[config.mk]
export PLATFORM = asap7
export DESIGN_NAME = screen_driver
export DESIGN_NICKNAME = d
export VERILOG_FILES = /design/src/rtl/screen_driver.sv
export SDC_FILE = /design/constraint.sdc
export NUM_CORES = 1
export LEC_CHECK = 0
export ABC_AREA = 1
export BUFFER_PORTS_ARGS = -buffer_cell BUFx4_ASAP7_75t_R
export CORE_MARGIN = 1.5
export CORE_UTILIZATION = 50
export CORNER = WC
export DETAILED_ROUTE_END_ITERATION = 8
export HOLD_SLACK_MARGIN = 15.0
export PLACE_DENSITY = 0.78
export SLEW_MARGIN = 20
export SYNTH_ARGS = -nofsm -noshare
export SYNTH_HDL_FRONTEND = slang
export SYNTH_SLANG_ARGS = --single-unit
[constraint.sdc]
# times in ps, capacitances in fF
create_clock -name clock -period 1010 [get_ports clock]
set_input_delay 101 -clock clock [delete_from_list [all_inputs] [get_ports clock]]
set_output_delay 101 -clock clock [all_outputs]
set_load 0.5 [all_outputs]
[src/rtl/screen_driver.sv]
// screen_driver: 800x480 scan-out of a 4bpp framebuffer to VGA and LCD outputs through a 16-colour palette.
// Build option SCREEN_DRIVER_TEST_PATTERN_EN replaces framebuffer pixels with eight vertical colour bars.
module screen_driver (
  input  logic        clock,
  input  logic        reset,
  output logic        vga_hsync,
  output logic        vga_vsync,
  output logic [4:0]  vga_red,
  output logic [4:0]  vga_green,
  output logic [4:0]  vga_blue,
  output logic        lcd_de,
  output logic        lcd_hsync,
  output logic        lcd_vsync,
  output logic [7:0]  lcd_red,
  output logic [7:0]  lcd_green,
  output logic [7:0]  lcd_blue,
  output logic [18:0] fb_addr,
  input  logic [3:0]  fb_data
);

  localparam int unsigned H_TOTAL      = 1056;
  localparam int unsigned H_ACTIVE     = 800;
  localparam int unsigned H_SYNC_START = 840;
  localparam int unsigned H_SYNC_END   = 967;
  localparam int unsigned V_TOTAL      = 525;
  localparam int unsigned V_ACTIVE     = 480;
  localparam int unsigned V_SYNC_START = 493;
  localparam int unsigned V_SYNC_END   = 495;

  function automatic logic [23:0] palette(input logic [3:0] idx);
    logic [23:0] rgb;
    case (idx)
      4'd0:    rgb = 24'h000000;
      4'd1:    rgb = 24'h0000AA;
      4'd2:    rgb = 24'h00AA00;
      4'd3:    rgb = 24'h00AAAA;
      4'd4:    rgb = 24'hAA0000;
      4'd5:    rgb = 24'hAA00AA;
      4'd6:    rgb = 24'hAA5500;
      4'd7:    rgb = 24'hAAAAAA;
      4'd8:    rgb = 24'h555555;
      4'd9:    rgb = 24'h5555FF;
      4'd10:   rgb = 24'h55FF55;
      4'd11:   rgb = 24'h55FFFF;
      4'd12:   rgb = 24'hFF5555;
      4'd13:   rgb = 24'hFF55FF;
      4'd14:   rgb = 24'hFFFF55;
      default: rgb = 24'hFFFFFF;
    endcase
    return rgb;
  endfunction

  // Shared timing generator
  logic [10:0] h_q, h_d;
  logic [9:0]  v_q, v_d;
  logic        active, hsync_n, vsync_n;

  always_comb begin
    h_d = h_q + 11'd1;
    v_d = v_q;
    if (h_q == 11'(H_TOTAL - 1)) begin
      h_d = '0;
      v_d = (v_q == 10'(V_TOTAL - 1)) ? '0 : v_q + 10'd1;
    end
  end

  always_ff @(posedge clock or posedge reset) begin
    if (reset) begin
      h_q <= '0;
      v_q <= '0;
    end else begin
      h_q <= h_d;
      v_q <= v_d;
    end
  end

  assign active  = (h_q < 11'(H_ACTIVE)) && (v_q < 10'(V_ACTIVE));
  assign hsync_n = !((h_q >= 11'(H_SYNC_START)) && (h_q <= 11'(H_SYNC_END)));
  assign vsync_n = !((v_q >= 10'(V_SYNC_START)) && (v_q <= 10'(V_SYNC_END)));
  assign fb_addr = active ? (19'(v_q) * 19'd800 + 19'(h_q)) : '0;

  // Stage 1 tracks the RAM read so timing stays aligned with fb_data
  logic act1_q, hs1_q, vs1_q;
  logic [3:0] pix_idx;

`ifdef SCREEN_DRIVER_TEST_PATTERN_EN
  logic [2:0] bar1_q, bar_d;
  logic       unused_fb;

  always_comb begin
    bar_d = '0;
    for (int i = 1; i < 8; i++) begin
      if (h_q >= 11'(i * 100)) bar_d = 3'(i);
    end
  end

  always_ff @(posedge clock or posedge reset) begin
    if (reset) bar1_q <= '0;
    else       bar1_q <= bar_d;
  end

  assign unused_fb = ^fb_data;
  assign pix_idx   = {1'b0, bar1_q};
`else
  assign pix_idx = fb_data;
`endif

  always_ff @(posedge clock or posedge reset) begin
    if (reset) begin
      act1_q <= 1'b0;
      hs1_q  <= 1'b1;
      vs1_q  <= 1'b1;
    end else begin
      act1_q <= active;
      hs1_q  <= hsync_n;
      vs1_q  <= vsync_n;
    end
  end

  // Stage 2: palette lookup and output registers
  logic [23:0] colour_q, colour_d;
  logic        de_q, hs_q, vs_q;

  always_comb begin
    colour_d = act1_q ? palette(pix_idx) : 24'd0;
  end

  always_ff @(posedge clock or posedge reset) begin
    if (reset) begin
      colour_q <= '0;
      de_q     <= 1'b0;
      hs_q     <= 1'b1;
      vs_q     <= 1'b1;
    end else begin
      colour_q <= colour_d;
      de_q     <= act1_q;
      hs_q     <= hs1_q;
      vs_q     <= vs1_q;
    end
  end

  assign lcd_red   = colour_q[23:16];
  assign lcd_green = colour_q[15:8];
  assign lcd_blue  = colour_q[7:0];
  assign vga_red   = colour_q[23:19];
  assign vga_green = colour_q[15:11];
  assign vga_blue  = colour_q[7:3];
  assign lcd_de    = de_q;
  assign lcd_hsync = hs_q;
  assign lcd_vsync = vs_q;
  assign vga_hsync = hs_q;
  assign vga_vsync = vs_q;

endmodule

# Yosys cells after proc, flatten, opt, wreduce, memory -nomap -nowiden
# Memory sizes are Yosys's and may differ from the RTL's.
# Index checks and enable logic that the tools add are counted.
# word_totals
n_memories	1
elab_cells	31
reg_bits	51
mem_bits_ro	384
# op_classes
eq_ne	2
order_cmp	6
reduce_logical	5
mux	4
n_addsub	3
n_mul	1
# mem_list
memory	depth	word_bits	read_ports	rd_clocked_by_memory_dff	write_ports	line	text
(no name shown)	16	24	1	0	0	32	case (idx)
# ops
op	n
24-bit two-way mux	1
19-bit by 11-bit adder with 19-bit output	1
19-bit two-way mux	1
10-bit by 5-bit multiplier with 14-bit output, second input constant	1
11-bit by 1-bit adder with 11-bit output, second input constant	1
11-bit equality test, second input constant	1
11-bit by 10-bit greater-or-equal comparator with 1-bit output, second input constant	1
11-bit by 10-bit less-or-equal comparator with 1-bit output, second input constant	1
11-bit by 10-bit less-than comparator with 1-bit output, second input constant	1
11-bit two-way mux	1
10-bit by 1-bit adder with 10-bit output, second input constant	1
10-bit equality test, second input constant	1
10-bit by 9-bit greater-or-equal comparator with 1-bit output, second input constant	1
10-bit by 9-bit less-or-equal comparator with 1-bit output, second input constant	1
10-bit by 9-bit less-than comparator with 1-bit output, second input constant	1
10-bit two-way mux	1
1-bit logical AND	3
1-bit zero test	2

# Longest topological paths before layout
# Gate-level depths: netlist (run 1).
# depth
word_depth	3
ltp_mapped	17

# Worst setup path after synthesis (run 1)
# No wires, ideal clock.
# synth_path
kind	reg-to-output
startpoint	register v_q[1]
endpoint	output fb_addr[16]
path_stages_with_launch	17
setup_slack_ps	181.1
arrival_ps	727.9
path_buffers	1
path_cell_list	DFFASRHQNx1 -> BUFx6f -> INVx2 -> NAND2x1 -> XOR2x2 -> NAND2x1 -> INVx1 -> NOR2x1 -> FAx1 -> OR2x2 -> AOI21x1 -> NAND3x1 -> NOR2x2 -> NAND2x2 -> NOR2x2 -> XOR2x2 -> NOR2x2
# synth_between
elab_chain_cells	3
word_cells_on_any_way	5
cone_classes	1 x add/sub; 1 x mul; 1 x order compare; 1 x mux; 1 x reduce/logical
# synth_rtl
element	line	text
from (decl)	55	logic [9:0] v_q, v_d;
from (signal assigned)	73	v_q <= v_d;
10-bit by 5-bit multiplier with 14-bit output or 10-bit by 9-bit less-than comparator with 1-bit output (tied branches)	80, 77	
19-bit by 11-bit adder with 19-bit output or 1-bit logical AND (tied branches)	80, 77	
19-bit two-way mux (*)	80	assign fb_addr = active ? (19'(v_q) * 19'd800 + 19'(h_q)) : '0;
to (decl)	17	output logic [18:0] fb_addr,
# Mark *: on every way between the ends. The rest lies on a longest branch, timed or not.

# Worst setup path after layout (run 1)
# layout_path
startpoint	register v_q[2]
endpoint	output fb_addr[16]
# Same word-level chain as after synthesis.

==> results.json, run 1 <==
{
  "result_of_the_run": "complete, no violations",
  "routed-via-count": 3318,
  "grt_pass1_vias": 3090,
  "clock_latency_ps": 79,
  "cts-buffers-inserted": 5,
  "intPower_mw": 0.0343,
  "netlist-cell-type-count": 33,
  "start_util_pct": 52.4,
  "synth-warning-count": 1,
  "grt_use_total_pct": 6.48,
  "synthesis.area_um2": 48.4,
  "sequential_group_share_of_total_power_pct": 40.6,
  "drt.antenna.violating_nets": 0,
  "final_hold_viol_count": 0,
  "worstHoldPathType": "in -> reg",
  "finalSetupTns_ps": 0,
  "number_of_antenna_repair_diodes": 0,
  "pwr-share-comb_pct": 13.8,
  "layout.nets": 486,
  "io_buffers": 68,
  "maximum_level_of_the_cts_h_tree": 2,
  "main_synth_ff_type": "DFFASRHQNx1_ASAP7_75t_R",
  "post_route_skew_ps": 8.00,
  "synth.most_common_cell": "INVx1_ASAP7_75t_R",
  "synthesis.instances": 411,
  "clkTransAtPathRegs_ps": 56,
  "setup.worst_path.class": "reg -> out",
  "ios": 69,
  "cts.path.max_buffers": 2,
  "synth.area.top_cells": "DFFASRHQNx1_ASAP7_75t_R (25%), XOR2x2_ASAP7_75t_R (8.6%), NOR2x1_ASAP7_75t_R (7.8%)",
  "placeable_core_region_um2": 92.4,
  "setup_ws_pre_cts_ps": 122,
  "cts_sinks": 32,
  "maxCapViolCount": 0,
  "min_period_over_period_pct": 93.2,
  "drt_first_pass_iters": 2,
  "worstSetupEndpointType": "primary output",
  "ys_top_cells_by_count": "INVx1_ASAP7_75t_R (61), BUFx2_ASAP7_75t_R (43), NOR2x1_ASAP7_75t_R (43)",
  "postLayoutSetupSlackWorst_ps": 68.3,
  "seq_area_frac_synth_pct": 25.1,
  "dieWidth_um": 12.8,
  "timing.critical_path.required_ps": 909,
  "leakage_nw": 766,
  "cts_root_buf": "BUFx2_ASAP7_75t_R",
  "grt-ovfl-total": 0,
  "fillers": 507,
  "gp_routability_congestion": 0.526,
  "cts_tree": "done",
  "avgSynthCellArea_um2": 0.118,
  "detailedRoute.firstIterationViolations": 53,
  "detail_route.vias_per_cell": 6.07,
  "transition_time_of_the_tightest_slew_check_pin_ps": 237,
  "die_h_um": 12.8,
  "arrival_ps": 841,
  "synthDominantAreaCellType": "DFFASRHQNx1_ASAP7_75t_R",
  "power_density_nw_per_um2": 871,
  "grt_first_pass_wirelength_um": 1420,
  "ir_drop_mv": 0.405,
  "critical_path.max_fanout": 8,
  "dieArea_um2": 165,
  "post-synth-top-area-fraction_pct": 25.1,
  "flops_latches_synth": 32,
  "synthArstFlopShare_pct": 100,
  "pwr-share-clk_pct": 45.6,
  "area_growth_syn_to_layout_pct": 16.4,
  "drc": 0,
  "grt_start_max_net_pins": 33,
  "routed_wl_um": 866,
  "period_needed_ps": 942,
  "rows": 35,
  "drv_slew": 0,
  "rsz0062_at_grt": "false",
  "avgRoutedWirePerCell_um": 1.58,
  "net-switching-power_mw": 0.0140,
  "maxClockFrequency_ghz": 1.06,
  "place.detailed.hpwl_um": 734,
  "worst_rel_slew_slack_pct": 26.0,
  "setup.worst_path.start_class": "flop",
  "post_route_cells_drive_above_1_share_pct": 33.3,
  "number_of_setup_violations_in_the_final_report": 0,
  "sw_frac_of_total_pct": 28.6
}
[repair_timing]
action,CTS,global route
setup buffers,0,1
endpoints found under the setup margin,0,1
hold buffers,0,0
resized for setup,0,0
[cells by family (layout without fill, tap and decap cells)]
family | after synthesis | after routing | synth area share, %
other | 1 | 32 | 0.0904
buffers and inverters | 116 | 151 | 14.2
adders and majority gates | 6 | 6 | 2.23
xor gates and xnor gates | 31 | 31 | 10.3
and+or+nand+nor | 146 | 146 | 29.7
AOI/OAI and AO/OA | 79 | 79 | 18.4
DFF | 32 | 32 | 25.1
[per-stage QoR]
step | utilization (%) | hold slack, ps | cells | power (mW) | cell area [µm²]
after global placement | 59.9 | 68.0 | 538 | 0.0274 | 55.4
after global routing | 61.0 | 48.1 | 547 | 0.0508 | 56.3
after floorplan | - | 67.2 | 442 | 0.0248 | 49.7
final | 61.0 | 50.9 | 547 | 0.0491 | 56.3
after CTS | 60.9 | 50.5 | 546 | 0.0496 | 56.2
after detailed placement | 59.9 | 69.2 | 538 | 0.0275 | 55.4
[worst paths after layout]
check | start | slack, ps | to | cells past startpoint
worst min-delay path | fb_data[1] | 51 | colour_q[15] | 2
max in group asynchronous | reset | 828 | hs1_q | 2
worst max-delay path | v_q[2] | 68 | fb_addr[16] | 15
worst min register to register | hs1_q | 67 | lcd_hsync | 1
worst max register to register | h_q[0] | 414 | v_q[9] | 11
min in group asynchronous | reset | 78 | colour_q[7] | 2
[cells in the final DEF (no fill, tap or decap)]
| cell type | count |
|---|---|
| AND2x2_ASAP7_75t_R | 18 |
| AND3x1_ASAP7_75t_R | 17 |
| AND4x1_ASAP7_75t_R | 2 |
| AND5x1_ASAP7_75t_R | 1 |
| AO21x1_ASAP7_75t_R | 13 |
| AO22x1_ASAP7_75t_R | 1 |
| AO32x1_ASAP7_75t_R | 1 |
| AOI211x1_ASAP7_75t_R | 2 |
| AOI21x1_ASAP7_75t_R | 31 |
| BUFx10_ASAP7_75t_R | 2 |
| BUFx2_ASAP7_75t_R | 12 |
| BUFx4_ASAP7_75t_R | 68 |
| DFFASRHQNx1_ASAP7_75t_R | 32 |
| FAx1_ASAP7_75t_R | 4 |
| INVx1_ASAP7_75t_R | 60 |
| INVx2_ASAP7_75t_R | 8 |
| INVx5_ASAP7_75t_R | 1 |
| MAJx2_ASAP7_75t_R | 2 |
| NAND2x1_ASAP7_75t_R | 31 |
| NAND2x2_ASAP7_75t_R | 3 |
| NAND3x1_ASAP7_75t_R | 12 |
| NOR2x1_ASAP7_75t_R | 43 |
| NOR2x2_ASAP7_75t_R | 5 |
| NOR3x1_ASAP7_75t_R | 2 |
| OA21x2_ASAP7_75t_R | 8 |
| OAI21x1_ASAP7_75t_R | 22 |
| OAI22x1_ASAP7_75t_R | 1 |
| OR2x2_ASAP7_75t_R | 1 |
| OR3x1_ASAP7_75t_R | 7 |
| OR4x1_ASAP7_75t_R | 3 |
| OR5x1_ASAP7_75t_R | 1 |
| TIEHIx1_ASAP7_75t_R | 32 |
| XNOR2x2_ASAP7_75t_R | 5 |
| XOR2x2_ASAP7_75t_R | 26 |
[worst max-delay path, stage by stage, from the launching register on]
cell and delay [ps]:
DFFASRHQNx1_ASAP7_75t_R 155, BUFx2_ASAP7_75t_R 69, NOR2x1_ASAP7_75t_R 34, INVx2_ASAP7_75t_R 34
AOI21x1_ASAP7_75t_R 28, INVx1_ASAP7_75t_R 21, AOI21x1_ASAP7_75t_R 22, AOI21x1_ASAP7_75t_R 48
XOR2x2_ASAP7_75t_R 61, OAI21x1_ASAP7_75t_R 32, XNOR2x2_ASAP7_75t_R 70, NAND2x2_ASAP7_75t_R 31
NOR2x2_ASAP7_75t_R 27, XOR2x2_ASAP7_75t_R 57, NOR2x2_ASAP7_75t_R 14, BUFx4_ASAP7_75t_R 51
[area by class of cell]
type                            instances  area, µm²  area share [%]
Multi-Input combinational cell        262       29.3            52.1
Tie cell                               32       1.40            2.49
Timing Repair Buffer                   75       7.45            13.2
Clock inverter                          1      0.102           0.181
Sequential cell                        32       12.1            21.5
Inverter                               68       3.09            5.49
Tap cell                               70       2.04            3.63
Clock buffer                            7      0.773            1.37
[power by group through the flow]
stage          clock, mW  combinational, mW  sequential (mW)
2_1_floorplan          0            0.00421           0.0206
3_5_place_dp           0            0.00686           0.0206
3_3_place_gp           0            0.00679           0.0206
4_1_cts           0.0228            0.00687           0.0199
5_1_grt           0.0236            0.00721           0.0200
6_report          0.0224            0.00675           0.0199
[routing by layer]
metal  GRT usage (%)  vias up  routed length (µm)
M2              14.7     1790                 347
M3              13.3      162                 425
M1                 -     1346                   -
M4              2.32       20                  81
M7                 0        -                   0
M5              1.04        0                  12
M6                 0        0                   0
[sequential cells by signal, summed over array words and instances, names as in the netlist]
signal	count
act1_q	1
lcd_hsync	1
colour_q	5
v_q	10
h_q	11
lcd_vsync	1
vs1_q	1
hs1_q	1
lcd_de	1
Note: power is estimated with default switching activity, not from simulation.
==> run 2, diff against run 1 <==
Clock period 1010 ps to 1115 ps, I/O delays scaled along.
==> results.json, run 2 (same netlist as run 1, synthesis figures left out) <==
{
  "number_of_antenna_repair_diodes": 0,
  "maxClockFrequency_ghz": 0.953,
  "drt.antenna.violating_nets": 0,
  "ios": 69,
  "grt_pass1_vias": 3121,
  "rows": 35,
  "cts_hold_repair.buffers": 0,
  "maxCapViolCount": 0,
  "cts.path.max_buffers": 2,
  "leakage_nw": 758,
  "final_core_util_pct": 60.6,
  "power_density_nw_per_um2": 797,
  "routed-via-count": 3334,
  "min_period_over_period_pct": 94.1,
  "post_route_skew_ps": 10.3,
  "start_util_pct": 52.4,
  "place.detailed.hpwl_um": 731,
  "drv_slew": 0,
  "avgRoutedWirePerCell_um": 1.60,
  "grt_first_pass_wirelength_um": 1450,
  "io_buffers": 68,
  "fillers": 491,
  "largest_registers": "h_q (11), v_q (10), colour_q (5)",
  "final_hold_viol_count": 0,
  "setup.worst_path.class": "reg -> out",
  "area_growth_syn_to_layout_pct": 15.6,
  "number_of_setup_violations_in_the_final_report": 0,
  "worstSetupEndpointType": "primary output",
  "arrival_ps": 937,
  "cts_tree": "done",
  "period_needed_ps": 1049,
  "timing.critical_path.slowest_cell_delay_ps": 159,
  "dieArea_um2": 165,
  "rsz0062_at_grt": "false",
  "drt_first_pass_iters": 2,
  "grt-ovfl-total": 0,
  "transition_time_of_the_tightest_slew_check_pin_ps": 243,
  "placeable_core_region_um2": 92.4,
  "grt_start_max_net_pins": 33,
  "worstHoldPathType": "in -> reg",
  "ir_drop_mv": 0.392,
  "finalSetupTns_ps": 0,
  "routed_wl_um": 868,
  "setup.worst_path.start_class": "flop",
  "clock_latency_ps": 82,
  "cts_root_buf": "BUFx2_ASAP7_75t_R",
  "crit_path_top_delay_cell": "DFFASRHQNx1_ASAP7_75t_R",
  "layout.nets": 481,
  "critical_path.max_fanout": 9,
  "detailedRoute.firstIterationViolations": 42,
  "clkTransAtPathRegs_ps": 59,
  "layout_common_cells": "BUFx4_ASAP7_75t_R (68), INVx1_ASAP7_75t_R (60), NOR2x1_ASAP7_75t_R (43)",
  "largest_register_ff_count": 11,
  "timing.critical_path.required_ps": 1004,
  "cp_cell_sequence": "INVx2, NAND2x1, XOR2x2, NAND2x1, INVx1, NOR2x1, FAx1, OR2x2, AOI21x1, NAND3x1, NOR2x2, NAND2x2, NOR2x2, XOR2x2, NOR2x2, BUFx4",
  "crit_buf_inv": 3,
  "post_route_cells_drive_above_1_share_pct": 32.6,
  "gp_routability_congestion": 0.523,
  "maximum_level_of_the_cts_h_tree": 2,
  "dieWidth_um": 12.8,
  "mostFrequentLayoutCell": "BUFx4_ASAP7_75t_R",
  "drc": 0,
  "cts-buffers-inserted": 5,
  "detail_route.vias_per_cell": 6.15,
  "count_of_buffers_added_by_post_cts_timing_repair_for_setup": 0,
  "largest_register": "h_q",
  "die_h_um": 12.8,
  "result_of_the_run": "complete, no violations",
  "cts_sinks": 32,
  "cts.repair.resized": 0,
  "grt_use_total_pct": 6.56,
  "worst_rel_slew_slack_pct": 24.0,
  "critPathTopFamily": "simple AND/OR/NAND/NOR gates",
  "path_common_cell": "NOR2x2_ASAP7_75t_R"
}
## run 2: cell count changes in the layout (fill, tap and decap cells not counted), sizes merged
cell and delta:
BUF -5
## run 2: layout make-up
type                       instances  area, µm²  area share [%]
sequential                        32       12.1            21.7
timing repair buffer              70       7.09            12.7
tie                               32       1.40            2.50
inverter                          68       3.09            5.53
clock buffer                       7      0.773            1.38
tap                               70       2.04            3.65
multi-input combinational        262       29.3            52.4
clock inverter                     1      0.102           0.182
## run 2: final timing paths
path / endpoint / slack [ps] / startpoint / cells after the start
setup / recovery: fb_addr[16] / 66 / v_q[1] / 16
hold / removal: colour_q[7] / 62 / fb_data[0] / 2
setup reg to reg: v_q[9] / 516 / h_q[7] / 9
hold reg to reg: lcd_hsync / 66 / hs1_q / 1
max in group asynchronous: hs1_q / 920 / reset / 2
min in group asynchronous: colour_q[7] / 87 / reset / 2
## run 2: metal layers
layer	wire length [µm]	vias up	GRT usage, %
M4	78	23	1.86
M5	14	0	1.42
M7	0	-	0
M2	344	1829	15.0
M3	431	146	13.5
M1	-	1336	-
M6	0	0	0
## run 2: per-stage QoR
step / area [µm²] / power (mW) / std cells / setup slack [ps] / hold slack [ps]
floorplan: 49.7 / 0.0225 / 442 / 276 / 67.2
global placement: 55.1 / 0.0249 / 534 / 170 / 68.4
detailed placement: 55.1 / 0.0250 / 534 / 157 / 68.2
CTS: 55.9 / 0.0453 / 542 / 56.6 / 59.1
global route: 55.9 / 0.0463 / 542 / 13.0 / 55.4
finish: 55.9 / 0.0446 / 542 / 66.0 / 61.5
## run 2: where the power goes
group          internal, mW  leakage, nW  total (mW)  switching (mW)
sequential           0.0179         72.8      0.0181       0.0000586
clock               0.00997         15.0      0.0203          0.0103
combinational       0.00314          670     0.00621         0.00240
## run 2: worst register-to-register path: stages (launching register included)
cell and delay, ps:
DFFASRHQNx1_ASAP7_75t_R 110, INVx1_ASAP7_75t_R 48, OR3x1_ASAP7_75t_R 60, OR4x1_ASAP7_75t_R 60
NOR2x1_ASAP7_75t_R 50, AND3x1_ASAP7_75t_R 68, AND3x1_ASAP7_75t_R 60, AND2x2_ASAP7_75t_R 45
AND3x1_ASAP7_75t_R 39, OA21x2_ASAP7_75t_R 33
==> run 3, diff against run 2 <==
Settings changed: ABC_AREA 1 to default.
==> results.json, run 3 <==
{
  "synth.most_common_cell": "BUFx2_ASAP7_75t_R",
  "pwr-share-comb_pct": 15.4,
  "largest_family_of_logic_cells_by_synthesized_area": "simple AND/OR/NAND/NOR gates",
  "dieArea_um2": 169,
  "post_route_cells_drive_above_1_share_pct": 44.2,
  "transition_time_of_the_tightest_slew_check_pin_ps": 225,
  "grt-ovfl-total": 0,
  "arrival_ps": 923,
  "ys_top_cells_by_count": "BUFx2_ASAP7_75t_R (48), INVx1_ASAP7_75t_R (34), DFFASRHQNx1_ASAP7_75t_R (32)",
  "netlist-cell-type-count": 41,
  "cts_root_buf": "BUFx2_ASAP7_75t_R",
  "synth-simple-area-share_pct": 27.4,
  "cts_sinks": 32,
  "seq_area_frac_synth_pct": 24.2,
  "net-switching-power_mw": 0.0115,
  "timing.critical_path.required_ps": 1004,
  "layout.nets": 464,
  "pwr-share-clk_pct": 40.4,
  "detail_route.vias_per_cell": 6.73,
  "synth-warning-count": 1,
  "xor_xnor_portion_of_the_synthesized_cell_area_pct": 13.5,
  "critical_path.max_fanout": 9,
  "synthesis.instances": 401,
  "maxClockFrequency_ghz": 0.967,
  "dieWidth_um": 13.0,
  "worst_rel_slew_slack_pct": 29.6,
  "drt_first_pass_iters": 2,
  "crit_buf_inv": 2,
  "drt.antenna.violating_nets": 0,
  "place.detailed.hpwl_um": 767,
  "clkTransAtPathRegs_ps": 49,
  "placeable_core_region_um2": 97.1,
  "setup_ws_pre_cts_ps": 147,
  "cts.repair.resized": 0,
  "ir_drop_mv": 0.488,
  "worstHoldPathType": "in -> reg",
  "fillers": 534,
  "period_needed_ps": 1035,
  "worstSetupEndpointType": "primary output",
  "synth.area.top_cells": "DFFASRHQNx1_ASAP7_75t_R (24%), XNOR2x2_ASAP7_75t_R (8.6%), BUFx2_ASAP7_75t_R (7.0%)",
  "final_core_util_pct": 58.7,
  "setup.worst_path.start_class": "flop",
  "crit_path_top_delay_cell": "DFFASRHQNx1_ASAP7_75t_R",
  "grt_use_total_pct": 6.85,
  "critPathTopFamily": "simple AND/OR/NAND/NOR gates",
  "flops_latches_synth": 32,
  "setup.worst_path.class": "reg -> out",
  "clock_latency_ps": 79,
  "avgRoutedWirePerCell_um": 1.81,
  "result_of_the_run": "complete, no violations",
  "timing.critical_path.slowest_cell_delay_ps": 147,
  "finalSetupTns_ps": 0,
  "intPower_mw": 0.0287,
  "largest_register_ff_count": 11,
  "grt_start_max_net_pins": 33,
  "power_density_nw_per_um2": 719,
  "synthesis.area_um2": 50.1,
  "synthDominantAreaCellType": "DFFASRHQNx1_ASAP7_75t_R",
  "die_h_um": 13.0,
  "start_util_pct": 51.6,
  "final_hold_viol_count": 0,
  "sw_frac_of_total_pct": 28.0,
  "post-synth-top-area-fraction_pct": 24.2,
  "grt_first_pass_wirelength_um": 1510,
  "cp_cell_sequence": "INVx1, AND3x1, OR3x1, AND2x2, FAx1, XNOR2x2, XOR2x2, AO211x2, OR3x1, OR4x1, AO211x2, XNOR2x2, NOR2x1, BUFx4",
  "maximum_level_of_the_cts_h_tree": 2,
  "fin_hold_ws_ps": 65.6,
  "mostFrequentLayoutCell": "BUFx4_ASAP7_75t_R",
  "routed-via-count": 3545,
  "rows": 36,
  "rsz0062_at_grt": "false",
  "cts-buffers-inserted": 5,
  "largest_registers": "h_q (11), v_q (10), colour_q (5)",
  "leakage_nw": 816,
  "postLayoutSetupSlackWorst_ps": 80.4,
  "gp_routability_congestion": 0.539,
  "avgSynthCellArea_um2": 0.125,
  "area_growth_syn_to_layout_pct": 13.8,
  "drc": 0,
  "grt_pass1_vias": 3148,
  "cts.path.max_buffers": 2,
  "main_synth_ff_type": "DFFASRHQNx1_ASAP7_75t_R",
  "synthArstFlopShare_pct": 100,
  "synth-compound-area-share_pct": 18.6,
  "routed_wl_um": 954,
  "largest_register": "h_q",
  "drv_slew": 0,
  "number_of_setup_violations_in_the_final_report": 0,
  "sequential_group_share_of_total_power_pct": 44.2,
  "ios": 69,
  "layout_common_cells": "BUFx4_ASAP7_75t_R (68), INVx1_ASAP7_75t_R (33), DFFASRHQNx1_ASAP7_75t_R (32), TIEHIx1_ASAP7_75t_R (32), AND2x2_ASAP7_75t_R (30)",
  "number_of_antenna_repair_diodes": 0,
  "cts_tree": "done",
  "detailedRoute.firstIterationViolations": 121,
  "post_synth_fa_ha_maj_area_fraction_pct": 3.99,
  "post_route_skew_ps": 8.33,
  "min_period_over_period_pct": 92.8,
  "io_buffers": 68,
  "maxCapViolCount": 0
}
-- run 3: changes by cell type after synthesis, sizes merged, moves of 8 or more --
cell | previous run | this run
NAND2 | 34 | 11
AND3 | 17 | 25
OR2 | 1 | 11
AND2 | 18 | 30
OAI21 | 22 | 7
AOI21 | 31 | 6
BUF | 48 | 58
NAND3 | 12 | 4
OR3 | 7 | 22
INV | 68 | 35
XNOR2 | 5 | 27
XOR2 | 26 | 15
NOR2 | 48 | 20
-- run 3: path summary, 6_finish.rpt --
kind | startpoint | to | slack (ps) | cells past startpoint
max | v_q[1] | fb_addr[17] | 80 | 14
min | fb_data[0] | colour_q[7] | 66 | 2
max reg2reg | h_q[0] | v_q[9] | 439 | 9
min reg2reg | vs1_q | lcd_vsync | 67 | 1
max in group asynchronous | reset | hs1_q | 913 | 2
min in group asynchronous | reset | colour_q[22] | 88 | 2
-- run 3: metrics by stage --
stage          std cells  area, µm²  total power, mW
6_report             527       57.0           0.0410
5_1_grt              527       57.0           0.0424
4_1_cts              526       56.9           0.0411
3_5_place_dp         518       56.2           0.0251
2_1_floorplan        432       51.4           0.0227
3_3_place_gp         518       56.2           0.0250
-- run 3: kinds of logic after synthesis --
| family | Yosys count |
|---|---|
| other | 1 |
| AND/OR/NAND/NOR | 145 |
| buffers and inverters | 93 |
| adder cells (fa/ha/maj) | 13 |
| AO/OA/AOI/OAI | 75 |
| XOR/XNOR | 42 |
| flip-flops | 32 |
-- run 3: layout make-up --
class / count / area, µm² / area share [%]
Tie cell: 32 / 1.40 / 2.46
Clock inverter: 1 / 0.0729 / 0.128
Inverter: 35 / 1.56 / 2.74
Multi-Input combinational cell: 275 / 31.8 / 55.8
Tap cell: 72 / 2.10 / 3.68
Clock buffer: 7 / 0.642 / 1.13
Timing Repair Buffer: 73 / 7.30 / 12.8
Sequential cell: 32 / 12.1 / 21.3
-- run 3: worst reg2reg max path, stage delays in order (launching register included) --
cell	delay, ps
DFFASRHQNx1_ASAP7_75t_R	130
OR3x1_ASAP7_75t_R	75
OR3x1_ASAP7_75t_R	67
OR4x2_ASAP7_75t_R	95
OR3x1_ASAP7_75t_R	59
OR2x2_ASAP7_75t_R	46
OR3x1_ASAP7_75t_R	53
OR2x2_ASAP7_75t_R	45
OR3x1_ASAP7_75t_R	45
OA211x2_ASAP7_75t_R	56
-- run 3: timing repair --
| item | CTS | global route |
|---|---|---|
| hold buffers | 0 | 0 |
| hold endpoints to repair | 0 | 0 |
| setup buffers | 0 | 1 |
| setup endpoints to repair | 0 | 1 |
-- run 3: power groups by stage --
stage,clock (mW),sequential [mW],combinational (mW)
finish,0.0166,0.0181,0.00632
CTS,0.0166,0.0181,0.00641
global placement,0,0.0187,0.00630
global route,0.0176,0.0181,0.00670
detailed placement,0,0.0187,0.00640
floorplan,0,0.0187,0.00403
-- run 3: routing by layer --
metal | vias to the layer above | global-route usage, % | wire (µm)
M1 | 1390 | - | -
M2 | 1952 | 16.0 | 384
M3 | 178 | 14.0 | 469
M4 | 25 | 1.76 | 82
M5 | 0 | 1.45 | 18
M6 | 0 | 0 | 0
M7 | - | 0 | 0
